<file path="src/rtl/uart_tx_arbiter.sv">
// -----------------------------------------------------------------------------
// uart_tx_arbiter
//
// Shares one uart_tx transmitter between NUM_REQ requesters. In IDLE, while the
// transmitter is ready, a round-robin search starting at ptr picks a winner.
// The arbiter then latches the winner's byte onto tx_data and pulses tx_start.
// It follows the frame through tx_ready: a low tx_ready means the byte was
// accepted, so grant pulses for the winner; tx_ready returning high ends the
// frame. If tx_ready never drops within START_TIMEOUT cycles, err pulses and
// the arbiter re-arbitrates without granting.
//
// Build option:
//   UART_ARB_FIXED_PRIO_EN  defined: fixed priority, lowest index wins
//                           (ptr stays 0); undefined: round-robin.
//
// Ports:
//   clk       system clock, shared with uart_tx
//   rst_n     asynchronous active-low reset
//   req       per-requester byte-pending flags, held until grant
//   req_data  packed bytes, byte i at [i*DATA_WIDTH +: DATA_WIDTH]
//   grant     one-hot 1-cycle pulse: requester's byte accepted by TX
//   tx_start  1-cycle start pulse to uart_tx
//   tx_data   registered byte to uart_tx, stable through the frame
//   tx_ready  ready line from uart_tx
//   busy      high in every state other than IDLE
//   err       1-cycle pulse: transmitter did not accept the start in time
// -----------------------------------------------------------------------------
module uart_tx_arbiter #(
   parameter int unsigned NUM_REQ       = 4,
   parameter int unsigned DATA_WIDTH    = 8,
   parameter int unsigned START_TIMEOUT = 15
) (
   input  logic                          clk,
   input  logic                          rst_n,
   input  logic [NUM_REQ-1:0]            req,
   input  logic [NUM_REQ*DATA_WIDTH-1:0] req_data,
   output logic [NUM_REQ-1:0]            grant,
   output logic                          tx_start,
   output logic [DATA_WIDTH-1:0]         tx_data,
   input  logic                          tx_ready,
   output logic                          busy,
   output logic                          err
);

   localparam int unsigned PtrW = $clog2(NUM_REQ);
   localparam int unsigned CntW = $clog2(START_TIMEOUT + 1);
   localparam logic [PtrW-1:0] PtrMax = PtrW'(NUM_REQ - 1);
   localparam logic [CntW-1:0] CntMax = CntW'(START_TIMEOUT);

   typedef enum logic [1:0] {
      StIdle,
      StStart,
      StWaitAcc,
      StWaitDone
   } state_e;

   state_e                state_q, state_d;
   logic [PtrW-1:0]       ptr_q, ptr_d;
   logic [PtrW-1:0]       sel_q, sel_d;
   logic [CntW-1:0]       cnt_q, cnt_d;
   logic [DATA_WIDTH-1:0] tx_data_q, tx_data_d;

   logic [PtrW-1:0]       cand;
   logic [PtrW-1:0]       winner;
   logic                  found;

   // Round-robin search: first set req bit at ptr, ptr+1, ... wrapping.
   always_comb begin
      winner = '0;
      found  = 1'b0;
      cand   = '0;
      for (int unsigned i = 0; i < NUM_REQ; i++) begin
         cand = PtrW'((32'(ptr_q) + i) % NUM_REQ);
         if (!found && req[cand]) begin
            found  = 1'b1;
            winner = cand;
         end
      end
   end

   always_comb begin
      state_d   = state_q;
      ptr_d     = ptr_q;
      sel_d     = sel_q;
      cnt_d     = cnt_q;
      tx_data_d = tx_data_q;
      tx_start  = 1'b0;
      grant     = '0;
      err       = 1'b0;

      case (state_q)
         StIdle: begin
            if (tx_ready && found) begin
               sel_d     = winner;
               tx_data_d = req_data[winner*DATA_WIDTH +: DATA_WIDTH];
               state_d   = StStart;
            end
         end

         StStart: begin
            tx_start = 1'b1;
            cnt_d    = '0;
            state_d  = StWaitAcc;
         end

         StWaitAcc: begin
            if (!tx_ready) begin
               grant[sel_q] = 1'b1;
               state_d      = StWaitDone;
            end else if (cnt_q >= CntMax) begin
               // Start never taken: drop back and retry; ptr untouched so the
               // same requester normally wins again.
               err     = 1'b1;
               state_d = StIdle;
            end else begin
               cnt_d = cnt_q + 1'b1;
            end
         end

         StWaitDone: begin
            if (tx_ready) begin
`ifdef UART_ARB_FIXED_PRIO_EN
               ptr_d = '0;
`else
               ptr_d = (sel_q == PtrMax) ? '0 : sel_q + 1'b1;
`endif
               state_d = StIdle;
            end
         end

         default: state_d = StIdle;
      endcase
   end

   always_ff @(posedge clk or negedge rst_n) begin
      if (!rst_n) begin
         state_q   <= StIdle;
         ptr_q     <= '0;
         sel_q     <= '0;
         cnt_q     <= '0;
         tx_data_q <= '0;
      end else begin
         state_q   <= state_d;
         ptr_q     <= ptr_d;
         sel_q     <= sel_d;
         cnt_q     <= cnt_d;
         tx_data_q <= tx_data_d;
      end
   end

   assign tx_data = tx_data_q;
   assign busy    = (state_q != StIdle);

endmodule

</file>
<file path="config.mk">
export PLATFORM = asap7
export DESIGN_NAME = uart_tx_arbiter
export DESIGN_NICKNAME = d
export VERILOG_FILES = /design/src/rtl/uart_tx_arbiter.sv
export SDC_FILE = /design/constraint.sdc
export NUM_CORES = 1
export LEC_CHECK = 0
export BUFFER_PORTS_ARGS = -buffer_cell BUFx2_ASAP7_75t_R
export CORE_MARGIN = 1
export CORE_UTILIZATION = 52
export CORNER = TC
export CTS_CLUSTER_SIZE = 12
export DETAILED_ROUTE_END_ITERATION = 12
export PLACE_DENSITY = 0.9
export SYNTH_ARGS = -nofsm -noshare
export SYNTH_HDL_FRONTEND = slang
export SYNTH_SLANG_ARGS = --single-unit
export TNS_END_PERCENT = 5
</file>
<file path="constraint.sdc">
# times in ps, capacitances in fF
create_clock -name clk -period 360 [get_ports clk]
set_input_delay 0 -clock clk [delete_from_list [all_inputs] [get_ports clk]]
set_output_delay 0 -clock clk [all_outputs]
set_load 3 [all_outputs]
</file>
== Yosys cells after proc, flatten, opt, wreduce, memory -nomap -nowiden ==
Cells that the tools add are included.

* Add/sub/neg operators: 5
* Magnitude comparators: 7
* Eq/ne operators: 9
* Shift operators: 1
* Muxes and demuxes: 33
* Reductions and logical operators: 15

{| class="wikitable"
|+ Operators by type and width
! operator !! number
|-
| variable part select 32 x 6 -> 8 bit || 1
|-
| 2-to-1 mux 2 bit || 9
|-
| 2-to-1 mux 4 bit || 4
|-
| < comparator 2 x 3 -> 1 bit, second input constant || 5
|-
| 2-to-1 mux 1 bit || 13
|-
| binary-select mux 1 bit (select 2 bit) || 4
|-
| != test 2 bit, second input constant || 4
|-
| case mux 2 bit (4 select lines) || 1
|-
| case mux 4 bit (2 select lines) || 1
|-
| equality test 2 bit, second input constant || 3
|-
| AND reduction 3 bit || 2
|-
| logical AND 1 bit || 5
|-
| adder 2 x 1 -> 2 bit, second input constant || 2
|-
| adder 2 bit, second input constant || 2
|-
| adder 4 x 1 -> 4 bit, second input constant || 1
|-
| greater-or-equal comparator 4 bit, second input constant || 1
|-
| AND reduction 2 bit || 2
|-
| nonzero test 2 bit || 2
|-
| logical NOT 1 bit || 3
|-
| != test 3 bit, second input constant || 1
|-
| demux 1 bit (select 2 bit) || 1
|-
| equality test 2 x 1 -> 1 bit, second input constant || 1
|-
| greater-or-equal comparator 2 x 1 -> 1 bit, second input constant || 1
|-
| logical NOT 2 bit || 1
|}

* Register bits: 18
* Bits of input ports: 39
* Output and inout bits: 15
* Logic and storage cells: 75

== Depth between registers and ports, before layout ==
Gate-level depths: netlist of run 1.

* Word-level depth: 15
* Mapped depth: 7
* Depth with buffers taken out: 5

== Least setup slack after synthesis of run 1 ==
OpenSTA, ideal clock, no wires.

* Path type: register to register
* Start point: register ptr_q[1]
* End point: register tx_data_q[5], in the netlist tx_data[5]
* Library setup time: 8.5 ps
* Data arrival time: 260.6 ps
* Data required time: 351.5 ps
* Setup slack: 90.9 ps
* Stages on the path, launching flop included: 7
* Path buffers: 1
* Period minus slack after synthesis: 269.1 ps
* Cell sequence: DFFASRHQNx1 > OAI21x1 > AO221x2 > BUFx6f > OA211x2 > OR4x1 > OA211x2

* Longest elaborated chain between the ends: 14
* Elaborated cells between the ends (all ways): 28
* Classes of those cells: add/sub (3); shift (1); mux (16); reduce/logical (8)

{| class="wikitable"
|+ RTL lines
! element !! line !! RTL
|-
| start: declaration || 58 || <nowiki>logic [PtrW-1:0] ptr_q, ptr_d;</nowiki>
|-
| start signal: assignment || 144 || <nowiki>ptr_q <= ptr_d;</nowiki>
|-
| branches (longest 14 deep; another with adder 2 x 1 -> 2 bit) || n/a ||
|-
| end signal: assignment || 147 || <nowiki>tx_data_q <= tx_data_d;</nowiki>
|-
| end: declaration || 61 || <nowiki>logic [DATA_WIDTH-1:0] tx_data_q, tx_data_d;</nowiki>
|}

Parallel ways; which one is timed is not known. The select of a mux whose other input is x is not followed.
A chain may end at the register's enable or synchronous reset.

== Worst setup path after layout of run 1 ==
* Start point: register ptr_q[1]
* End point: register tx_data_q[1], in the netlist tx_data[1]

Same word-level chain as after synthesis.

==> run summary, run 1 <==
Share of cells above drive strength 1 - 0.511
Worst hold-check path type - in2reg
Final setup fails - 0
Clk sink count - 18
Place WS - 86.8 ps
Final instance area - 26.4 um^2
Cts bufs inserted - 3
DRC viols - 0
Final WL - 469 um
Max-Cap Viols - 0
Fin crit share - 0.779
Fraction of registers with async set/reset - 1.00
Reg2Reg Launch Point - ptr_q[1]$_DFFE_PN0P_
RSZ-0062 raised after global routing - false
Gpl congestion - 0.544
Post-DP Area - 25.5 um^2
Slowest stage delay, CP - 84 ps
FF-to-FF path depth - 5
Register-to-register setup slack - 80 ps
Final-report max-slew violation count - 0
Post-CTS resize count - 0
ANT nets after route - 0
Net Sw Frac - 0.421
Synth top area share - 0.331
Core area - 38.9 um^2
Die H - 8.29 um
Reg power frac - 0.313
Fmax - 3570 MHz
Iter 0 DRT Violations - 83
Main flop type after synthesis - DFFASRHQNx1
Combinational share of power - 0.616
IO Port Bufs - 53
Critical path required time - 403 ps
Dominant cells by area after synthesis - DFFASRHQNx1 (33%), OA211x2 (20%), AO21x1 (9.3%)
Setup TNS - 0 ps
M3 WL post-DR - 218 um
Fin. Hold Viols - 0
Crit path DAT - 323 ps
Min-delay src - req_data[25]
Fill count - 226
Main combinational cell family by area after synthesis - compound AO/OA/AOI/OAI gates
Hold worst-path end - tx_data[1]$_DFFE_PN0P_
Hold path cells - 3
Yosys Warn Count - 1
Rows - 23
Die Wd - 8.29 um
Relative slew slack - 0.707
Clk buf depth - 2
M2 WL - 154 um
Vias per cell - 6.82
Pin count of the biggest net entering global routing - 19
Global-route wire length before repair - 767 um
Clock-pin slew on the worst setup and hold paths - 32 ps
Post-synth cell types - 29
Hold_ws - 1.11 ps
M4 WL post-DR - 65 um
Worst path cell trace - OAI21x1 -> AO221x2 -> OA211x2 -> OR4x1 -> OA211x2
Adder-Cell Fraction of Synth Area - 0
Leak pwr - 18.1 nW
P per Cell Area - 14500 nW/um^2
Slew @ Worst Pin - 93.9 ps
Register area share after synthesis - 0.331
Die Footprint - 68.8 um^2
Avg WL per Cell - 1.68 um
Synth area leader - DFFASRHQNx1
Most frequent cell on the critical path - OA211x2
H-tree levels - 1
Fin nets - 274
Total congestion overflow - 0
GRT Util Overall - 0.0866
Crit path launch type - flip-flop
Slowest cell on the critical path - DFFASRHQNx1
Clk_skew - 3.90 ps
Drt first pass iters - 4
Post-synthesis xor/xnor area fraction - 0.00779
Worst Slack Setup Final - 79.7 ps
Worst Setup SP - ptr_q[1]$_DFFE_PN0P_
Post-CTS Setup Inserts - 0
Crit Path Category - reg2reg
Clock tree root buffer cell - BUFx2
Post-synthesis simple-gate area fraction - 0.171
Clk pwr share - 0.071
Post-synthesis instance area - 20.6 um^2
N_diodes - 0
P_sw - 0.000161 W
Int Pwr - 0.000222 W
Crit-path max FO - 16
Vias in the first global route - 1805
Placed wire-length estimate - 364 um
Clock Latency Late Sink - 45 ps
Vias post-DR - 1904
Starting density of the core - 0.529
Compound-cell area share of the yosys netlist - 0.385
Area Growth Syn to Fin - 28.3%
Crit path time final - 280 ps
Status - completed
# IOs - 54
Yosys reg bits - 18
Peak VDD IR - 4.43 mV
Mapped Avg Cell Area - 0.129 um^2
Fin util - 0.679
Crit. End Element - flip-flop
Worst r2r dst - tx_data[1]$_DFFE_PN0P_
Mapped Cells - 159
TritonCTS clock tree - built
## stage by stage
stage / instances / total power [W]
2_1_floorplan: 176 / 0.000322
3_3_place_gp: 266 / 0.000354
3_5_place_dp: 266 / 0.000355
4_1_cts: 278 / 0.000383
5_1_grt: 279 / 0.000397
6_report: 279 / 0.000383
## kinds of logic after synthesis
logic type,Yosys count
compound gates,72
other cells,1
buf+inv,31
flops,18
xor+xnor,1
simple gates,36
## cell usage after synthesis, types with 3 or more instances
| cell type | n |
|---|---|
| OR3x1 | 3 |
| BUFx2 | 3 |
| NAND2x1 | 5 |
| DFFASRHQNx1 | 18 |
| INVx1 | 19 |
| NAND2x2 | 3 |
| AND2x2 | 3 |
| OA21x2 | 4 |
| OAI21x1 | 4 |
| BUFx6f | 3 |
| OA211x2 | 35 |
| AND3x1 | 5 |
| AO21x1 | 22 |
| OR4x1 | 10 |
| OR2x2 | 3 |
## what timing repair did
item	4_1_cts	5_1_grt
hold buffers	9	1
setup endpoints to repair	0	0
endpoints found under the hold margin	24	1
## cell usage in the layout (no fill, tap or decap)
cell type / n
AOI221x1: 1
AO21x1: 22
AO22x1: 1
INVx2: 2
TIEHIx1: 18
NAND2x2: 3
NOR2x1: 2
AO221x2: 1
AOI21x1: 2
OR3x1: 3
INVx1: 19
NAND2x1: 5
AND2x2: 3
DFFASRHQNx1: 18
AOI211x1: 1
OA21x2: 4
BUFx2: 66
OR4x1: 10
OR5x1: 2
AO221x1: 1
OA211x2: 35
AND3x1: 5
OR2x2: 3
OAI21x1: 4
XOR2x2: 1
BUFx3: 1
## flip-flops by register name, summed over array words and instances (netlist names)
name,cells
ptr_q,2
state_q,2
tx_data,8
sel_q,2
cnt_q,4
## worst max-delay path: cells and delay by family (launching register included)
family             cells  cell delay (ps)
AOI/OAI and AO/OA      4              155
DFF                    1               84
and+or+nand+nor        1               38
## worst max path at each step
stage	end	slack, ps	cells past startpoint
final	tx_data[1]$_DFFE_PN0P_	80	5
after global routing	tx_data[1]$_DFFE_PN0P_	75	5
after CTS	tx_data[1]$_DFFE_PN0P_	82	5
after detailed placement	tx_data[1]$_DFFE_PN0P_	87	5
after global placement	tx_data[1]$_DFFE_PN0P_	88	5
after floorplan	tx_data[5]$_DFFE_PN0P_	91	6
## power groups by stage
| stage | clock, W | combinational [W] | sequential (W) |
|---|---|---|---|
| 4_1_cts | 0.0000273 | 0.000235 | 0.000120 |
| 6_report | 0.0000272 | 0.000236 | 0.000120 |
| 3_3_place_gp | 0 | 0.000232 | 0.000121 |
| 3_5_place_dp | 0 | 0.000233 | 0.000122 |
| 5_1_grt | 0.0000287 | 0.000246 | 0.000122 |
| 2_1_floorplan | 0 | 0.000205 | 0.000117 |
## cell type report
type	instances	area [um^2]	area share
inverter	21	0.948	0.0359
tap	46	1.34	0.0508
multi-input combinational	109	11.6	0.440
tie	18	0.787	0.0298
sequential	18	6.82	0.258
clock buffer	3	0.219	0.00828
timing repair buffer	64	4.68	0.177
## metal layers
metal,global-route usage,up-vias,part of all wire
M1,-,724,-
M2,0.192,977,0.33
M3,0.167,170,0.46
M4,0.0226,33,0.14
M5,0.0442,0,0.066
M6,0,0,0
M7,0,-,0
No activity file was read; power rests on OpenSTA's default activity.
==> run 2, diff against run 1 <==
--- a/config.mk
+++ b/config.mk
@@ -7,11 +7,11 @@
 export LEC_CHECK = 0
 export BUFFER_PORTS_ARGS = -buffer_cell BUFx2_ASAP7_75t_R
 export CORE_MARGIN = 1
-export CORE_UTILIZATION = 52
+export CORE_UTILIZATION = 47
 export CORNER = TC
 export CTS_CLUSTER_SIZE = 12
 export DETAILED_ROUTE_END_ITERATION = 12
-export PLACE_DENSITY = 0.9
+export PLACE_DENSITY = 0.86
 export SYNTH_ARGS = -nofsm -noshare
 export SYNTH_HDL_FRONTEND = slang
 export SYNTH_SLANG_ARGS = --single-unit
==> constraint.sdc (replaced) <==
# times in ps, capacitances in fF
create_clock -name clk -period 250 [get_ports clk]
set_input_delay 0 -clock clk [delete_from_list [all_inputs] [get_ports clk]]
set_output_delay 0 -clock clk [all_outputs]
set_load 3 [all_outputs]
==> run 2 against run 1 <==
Against the previous run: the run now ends with setup timing unresolved; clock skew down 0.26 ps; critical endpoint is now tx_data[4]$_DFFE_PN0P_; first-iteration DRC count unchanged; final area up 4.7%; register-to-register slack worse by 99 ps; non-clock buffer count up 9; fmax up 4.2%; sequential share of layout area down 1.2 points; largest power group unchanged.
==> run summary, run 2 (synthesis results as in run 1) <==
Worst hold-check path type - in2reg
Global-route wire length before repair - 774 um
Fmax - 3720 MHz
Clock Latency Late Sink - 44 ps
GRT Util Overall - 0.0792
Net Sw Frac - 0.405
Starting density of the core - 0.482
Area Growth Syn to Fin - 34.3%
Total congestion overflow - 0
Fin nets - 284
Gpl congestion - 0.495
Hold_ws - 1.42 ps
Max-Cap Viols - 0
Clock-pin slew on the worst setup and hold paths - 30 ps
Critical path required time - 290 ps
Core area - 42.7 um^2
Avg WL per Cell - 1.65 um
Max FFs per register - 8
Leading cell type in the layout, fill and taps excluded - BUFx2
Reg power frac - 0.285
Crit-path max FO - 6
Most frequent cell on the critical path - OA211x2
Clock tree root buffer cell - BUFx2
CP top delay family - compound AO/OA/AOI/OAI gates
Worst path cell trace - OAI21x1 -> AO221x2 -> OA211x2 -> OR4x1 -> OA211x2
Share of cells above drive strength 1 - 0.531
Int Pwr - 0.000350 W
M4 global-route usage - 0.0240
P per Cell Area - 21300 nW/um^2
Crit Path Category - reg2reg
M2 GRT Util - 0.171
Crit. End Element - flip-flop
GRT busiest layer - M2
Drt first pass iters - 4
Crit path launch type - flip-flop
Post-DP Area - 26.6 um^2
TritonCTS clock tree - built
Status - complete, but fails checks
RSZ-0062 raised after global routing - true
Cts bufs inserted - 3
Slew @ Worst Pin - 80.5 ps
H-tree levels - 1
Die Footprint - 74.3 um^2
N_diodes - 0
Fin. Hold Viols - 0
Iter 0 DRT Violations - 83
# IOs - 54
Crit path DAT - 309 ps
Rows - 24
Combinational share of power - 0.650
Most frequent cells in the layout - BUFx2 (62), OA211x2 (35), AO21x1 (22)
GR Util M3 - 0.154
Leak pwr - 20.0 nW
Fin crit share - 1.08
Slowest stage delay, CP - 81 ps
Violated checks - setup timing
Final-report max-slew violation count - 0
Final WL - 479 um
IO Port Bufs - 53
Die Wd - 8.62 um
Final instance area - 27.7 um^2
Clk buf depth - 2
Slowest cell on the critical path - DFFASRHQNx1
ANT nets after route - 0
Die H - 8.62 um
Clk sink count - 18
Relative slew slack - 0.748
Setup TNS - -132 ps
Buf+Inv Stages, Crit Path - 0
Worst Slack Setup Final - -19.0 ps
Vias post-DR - 1934
Placed wire-length estimate - 376 um
Crit path time final - 269 ps
Final setup fails - 8
Clk_skew - 3.63 ps
Vias in the first global route - 1799
Pin count of the biggest net entering global routing - 19
Fin util - 0.648
Peak VDD IR - 4.02 mV
Clk pwr share - 0.064
DRC viols - 0
Vias per cell - 6.65
P_sw - 0.000238 W
run 2: cell count changes in the layout (fill, tap and decap cells not counted), sizes merged:
cell   change
AO221      +1
BUF        +9
run 2: area by class of cell:
cell class | count | area (um^2)
flip-flops and latches | 18 | 6.82
well taps | 48 | 1.40
fillers | 255 | 15.0
multi-input cells | 110 | 11.8
inverters | 21 | 0.948
repair buffers | 73 | 5.70
tie cells | 18 | 0.787
clock buffers | 3 | 0.219
run 2: power groups by stage:
stage	sequential (W)	combinational, W	clock, W
finish	0.000168	0.000383	0.0000378
global route	0.000170	0.000401	0.0000405
CTS	0.000167	0.000380	0.0000382
detailed placement	0.000172	0.000367	0
global placement	0.000171	0.000364	0
floorplan	0.000168	0.000295	0
run 2: worst paths after layout:
check / start / endpoint / slack (ps) / depth (start not counted)
setup / recovery: ptr_q[1]$_DFFE_PN0P_ / tx_data[4]$_DFFE_PN0P_ / -19 / 5
hold / removal: req_data[29] / tx_data[5]$_DFFE_PN0P_ / 1 / 3
setup reg to reg: ptr_q[1]$_DFFE_PN0P_ / tx_data[4]$_DFFE_PN0P_ / -19 / 5
hold reg to reg: cnt_q[3]$_DFFE_PN0P_ / cnt_q[3]$_DFFE_PN0P_ / 67 / 1
max in group asynchronous: rst_n / cnt_q[0]$_DFFE_PN0P_ / 219 / 4
min in group asynchronous: rst_n / tx_data[0]$_DFFE_PN0P_ / 7 / 4
run 2: timing repair:
action | in CTS | in global routing
setup endpoints to repair | 8 | 14
setup buffers | 2 | 0
hold endpoints to repair | 19 | 2
pin swaps | 2 | 2
gates cloned | 1 | 0
gates resized for setup | 1 | 1
hold buffers | 4 | 2
run 2: worst min-delay path, stage by stage:
cell     delay (ps)
BUFx2            15
AO21x1           19
OA211x2          30
run 2: metal layers:
metal	wire (um)	part of all wire	vias to the layer above
M4	60	0.13	33
M3	225	0.47	161
M7	0	0	-
M1	-	-	748
M2	163	0.34	992
M6	0	0	0
M5	30	0.063	0
run 2: per-stage QoR:
| stage | power (W) | std cells | worst slack [ps] |
|---|---|---|---|
| after floorplan | 0.000463 | 176 | -19.1 |
| after global placement | 0.000535 | 279 | -11.7 |
| after detailed placement | 0.000539 | 279 | -15.2 |
| after CTS | 0.000586 | 289 | -17.9 |
| after global routing | 0.000612 | 291 | -24.3 |
| final | 0.000589 | 291 | -19.0 |
==> run 3, diff against run 2 <==
==> config.mk (replaced) <==
export PLATFORM = asap7
export DESIGN_NAME = uart_tx_arbiter
export DESIGN_NICKNAME = d
export VERILOG_FILES = /design/src/rtl/uart_tx_arbiter.sv
export SDC_FILE = /design/constraint.sdc
export NUM_CORES = 1
export LEC_CHECK = 0
export CORE_MARGIN = 1
export CORE_UTILIZATION = 55
export CORNER = TC
export CTS_CLUSTER_SIZE = 12
export DETAILED_ROUTE_END_ITERATION = 12
export DONT_BUFFER_PORTS = 1
export GPL_TIMING_DRIVEN = 0
export PLACE_DENSITY = 0.84
export SYNTH_ARGS = -nofsm -noshare
export SYNTH_HDL_FRONTEND = slang
export SYNTH_SLANG_ARGS = --single-unit
export TNS_END_PERCENT = 5
==> run 3 against run 2 <==
Against the previous run: the flow still finishes with violations (setup timing); combinational power is 11% lower; sequential share of layout area grew 2.6 points; final area is 9.5% lower; worst setup slack worse by 18 ps; die area decreased by 11%; clock power rose by 37%; sequential power barely moved; fmax down 6.2%; via count fell by 9.3%; power decreased by 4.1%; clock skew is 0.16 ps higher.
==> run summary, run 3 (synthesis results as in run 1) <==
Cts bufs inserted - 3
Buf+Inv Stages, Crit Path - 1
Hold path cells - 4
Final setup fails - 9
Most frequent cell on the critical path - OA211x2
Vias in the first global route - 1631
Worst Slack Setup Final - -36.7 ps
Gpl congestion - 0.541
Fill count - 176
IO Port Bufs - 0
Iter 0 DRT Violations - 51
Most frequent cells in the layout - OA211x2 (35), BUFx2 (27), AO21x1 (22)
Min-delay src - tx_ready
Die H - 8.12 um
M4 WL post-DR - 80 um
P per Cell Area - 22600 nW/um^2
Die Footprint - 65.9 um^2
Final-report max-slew violation count - 0
Crit path launch type - flip-flop
Crit path time final - 287 ps
FF-to-FF path depth - 6
Setup TNS - -267 ps
Post-DP Area - 22.6 um^2
Max Used Layer - M5
Clock tree root buffer cell - BUFx2
Power Total - 0.000565 W
Fin. Hold Viols - 0
ANT nets after route - 0
Die Wd - 8.12 um
DRC viols - 0
Slew @ Worst Pin - 88.7 ps
Max-Cap Viols - 0
Drt first pass iters - 2
Worst r2r dst - tx_data[6]$_DFFE_PN0P_
Vias post-DR - 1755
Rows - 22
Crit. End Element - flip-flop
Clk_skew - 3.79 ps
Avg WL per Cell - 1.83 um
GRT Util Overall - 0.0828
Slowest stage delay, CP - 84 ps
Clk sink count - 18
Vias per cell - 7.05
Leak pwr - 17.7 nW
Area Growth Syn to Fin - 21.6%
H-tree levels - 1
Worst hold-check path type - in2reg
Placed wire-length estimate - 348 um
Crit Path Category - reg2reg
Leading cell type in the layout, fill and taps excluded - OA211x2
Fmax - 3490 MHz
M2 WL - 133 um
Crit path DAT - 328 ps
Peak VDD IR - 7.14 mV
Core area - 35.9 um^2
N_diodes - 0
Slowest cell on the critical path - DFFASRHQNx1
Reg2Reg Launch Point - ptr_q[1]$_DFFE_PN0P_
Worst path cell trace - OAI21x1 -> AO221x2 -> BUFx6f -> OA211x2 -> OR4x1 -> OA211x2
Clk buf depth - 2
Critical path required time - 291 ps
Clock Latency Late Sink - 45 ps
Clock-pin slew on the worst setup and hold paths - 30 ps
Share of cells above drive strength 1 - 0.459
Final instance area - 25.0 um^2
Final WL - 456 um
Total congestion overflow - 0
Crit-path max FO - 7
Hold_ws - 3.80 ps
CP top delay family - compound AO/OA/AOI/OAI gates
TritonCTS clock tree - built
Starting density of the core - 0.573
Fin nets - 245
Hold worst-path end - state_q[1]$_DFFE_PN0P_
Fin crit share - 1.15
Global-route wire length before repair - 718 um
Dpl cells - 220
Pin count of the biggest net entering global routing - 19
Violated checks - setup timing
Relative slew slack - 0.723
# IOs - 54
Status - complete, but fails checks
Post-route insts no fill - 249
Register-to-register setup slack - -37 ps
RSZ-0062 raised after global routing - true
M3 WL post-DR - 216 um
Max FFs per register - 8
run 3: final cells by class:
type | instances | area [um^2] | area share
multi-input cells | 109 | 11.7 | 0.467
flip-flops and latches | 18 | 6.82 | 0.273
repair buffers | 25 | 1.92 | 0.0769
well taps | 44 | 1.28 | 0.0513
plain buffers | 10 | 1.17 | 0.0466
inverters | 21 | 0.962 | 0.0384
tie cells | 18 | 0.787 | 0.0315
clock buffers | 4 | 0.394 | 0.0157
run 3: timing repair:
item                       4_1_cts  5_1_grt
setup endpoints to repair       10       14
resized for setup                2        2
hold endpoints to repair        34        6
hold buffers                    16        6
setup buffers                    3        0
pin swaps                        0        1
run 3: worst max-delay path by stage:
stage	startpoint	end	slack (ps)	cells after the start
after global routing	ptr_q[1]$_DFFE_PN0P_	tx_data[6]$_DFFE_PN0P_	-41	6
after global placement	ptr_q[1]$_DFFE_PN0P_	tx_data[6]$_DFFE_PN0P_	-30	6
after floorplan	ptr_q[1]$_DFFE_PN0P_	tx_data[5]$_DFFE_PN0P_	-19	6
after detailed placement	ptr_q[1]$_DFFE_PN0P_	tx_data[6]$_DFFE_PN0P_	-34	6
after CTS	ptr_q[1]$_DFFE_PN0P_	tx_data[6]$_DFFE_PN0P_	-35	6
final	ptr_q[1]$_DFFE_PN0P_	tx_data[6]$_DFFE_PN0P_	-37	6
run 3: report_power, final:
group / leakage (nW) / internal, W / switching [W]
clock: 0.443 / 0.0000257 / 0.0000259
combinational: 14.1 / 0.000172 / 0.000170
sequential: 3.16 / 0.000136 / 0.0000347
total: 17.7 / 0.000334 / 0.000231
run 3: routing by layer:
metal  vias up  GRT usage
M1         667          -
M2         897      0.155
M3         160      0.165
M4          31     0.0493
M5           0     0.0380
M6           0          0
M7           -          0
run 3: metrics by stage:
step	utilization	setup slack [ps]
after detailed placement	0.629	-33.9
after global placement	0.629	-30.0
after floorplan	-	-19.1
final	0.697	-36.7
after global routing	0.697	-40.9
after CTS	0.684	-35.0
run 3: worst min-delay path, cell delays in order:
cell	delay (ps)
BUFx2	16
INVx1	13
AO21x1	20
AO21x1	19
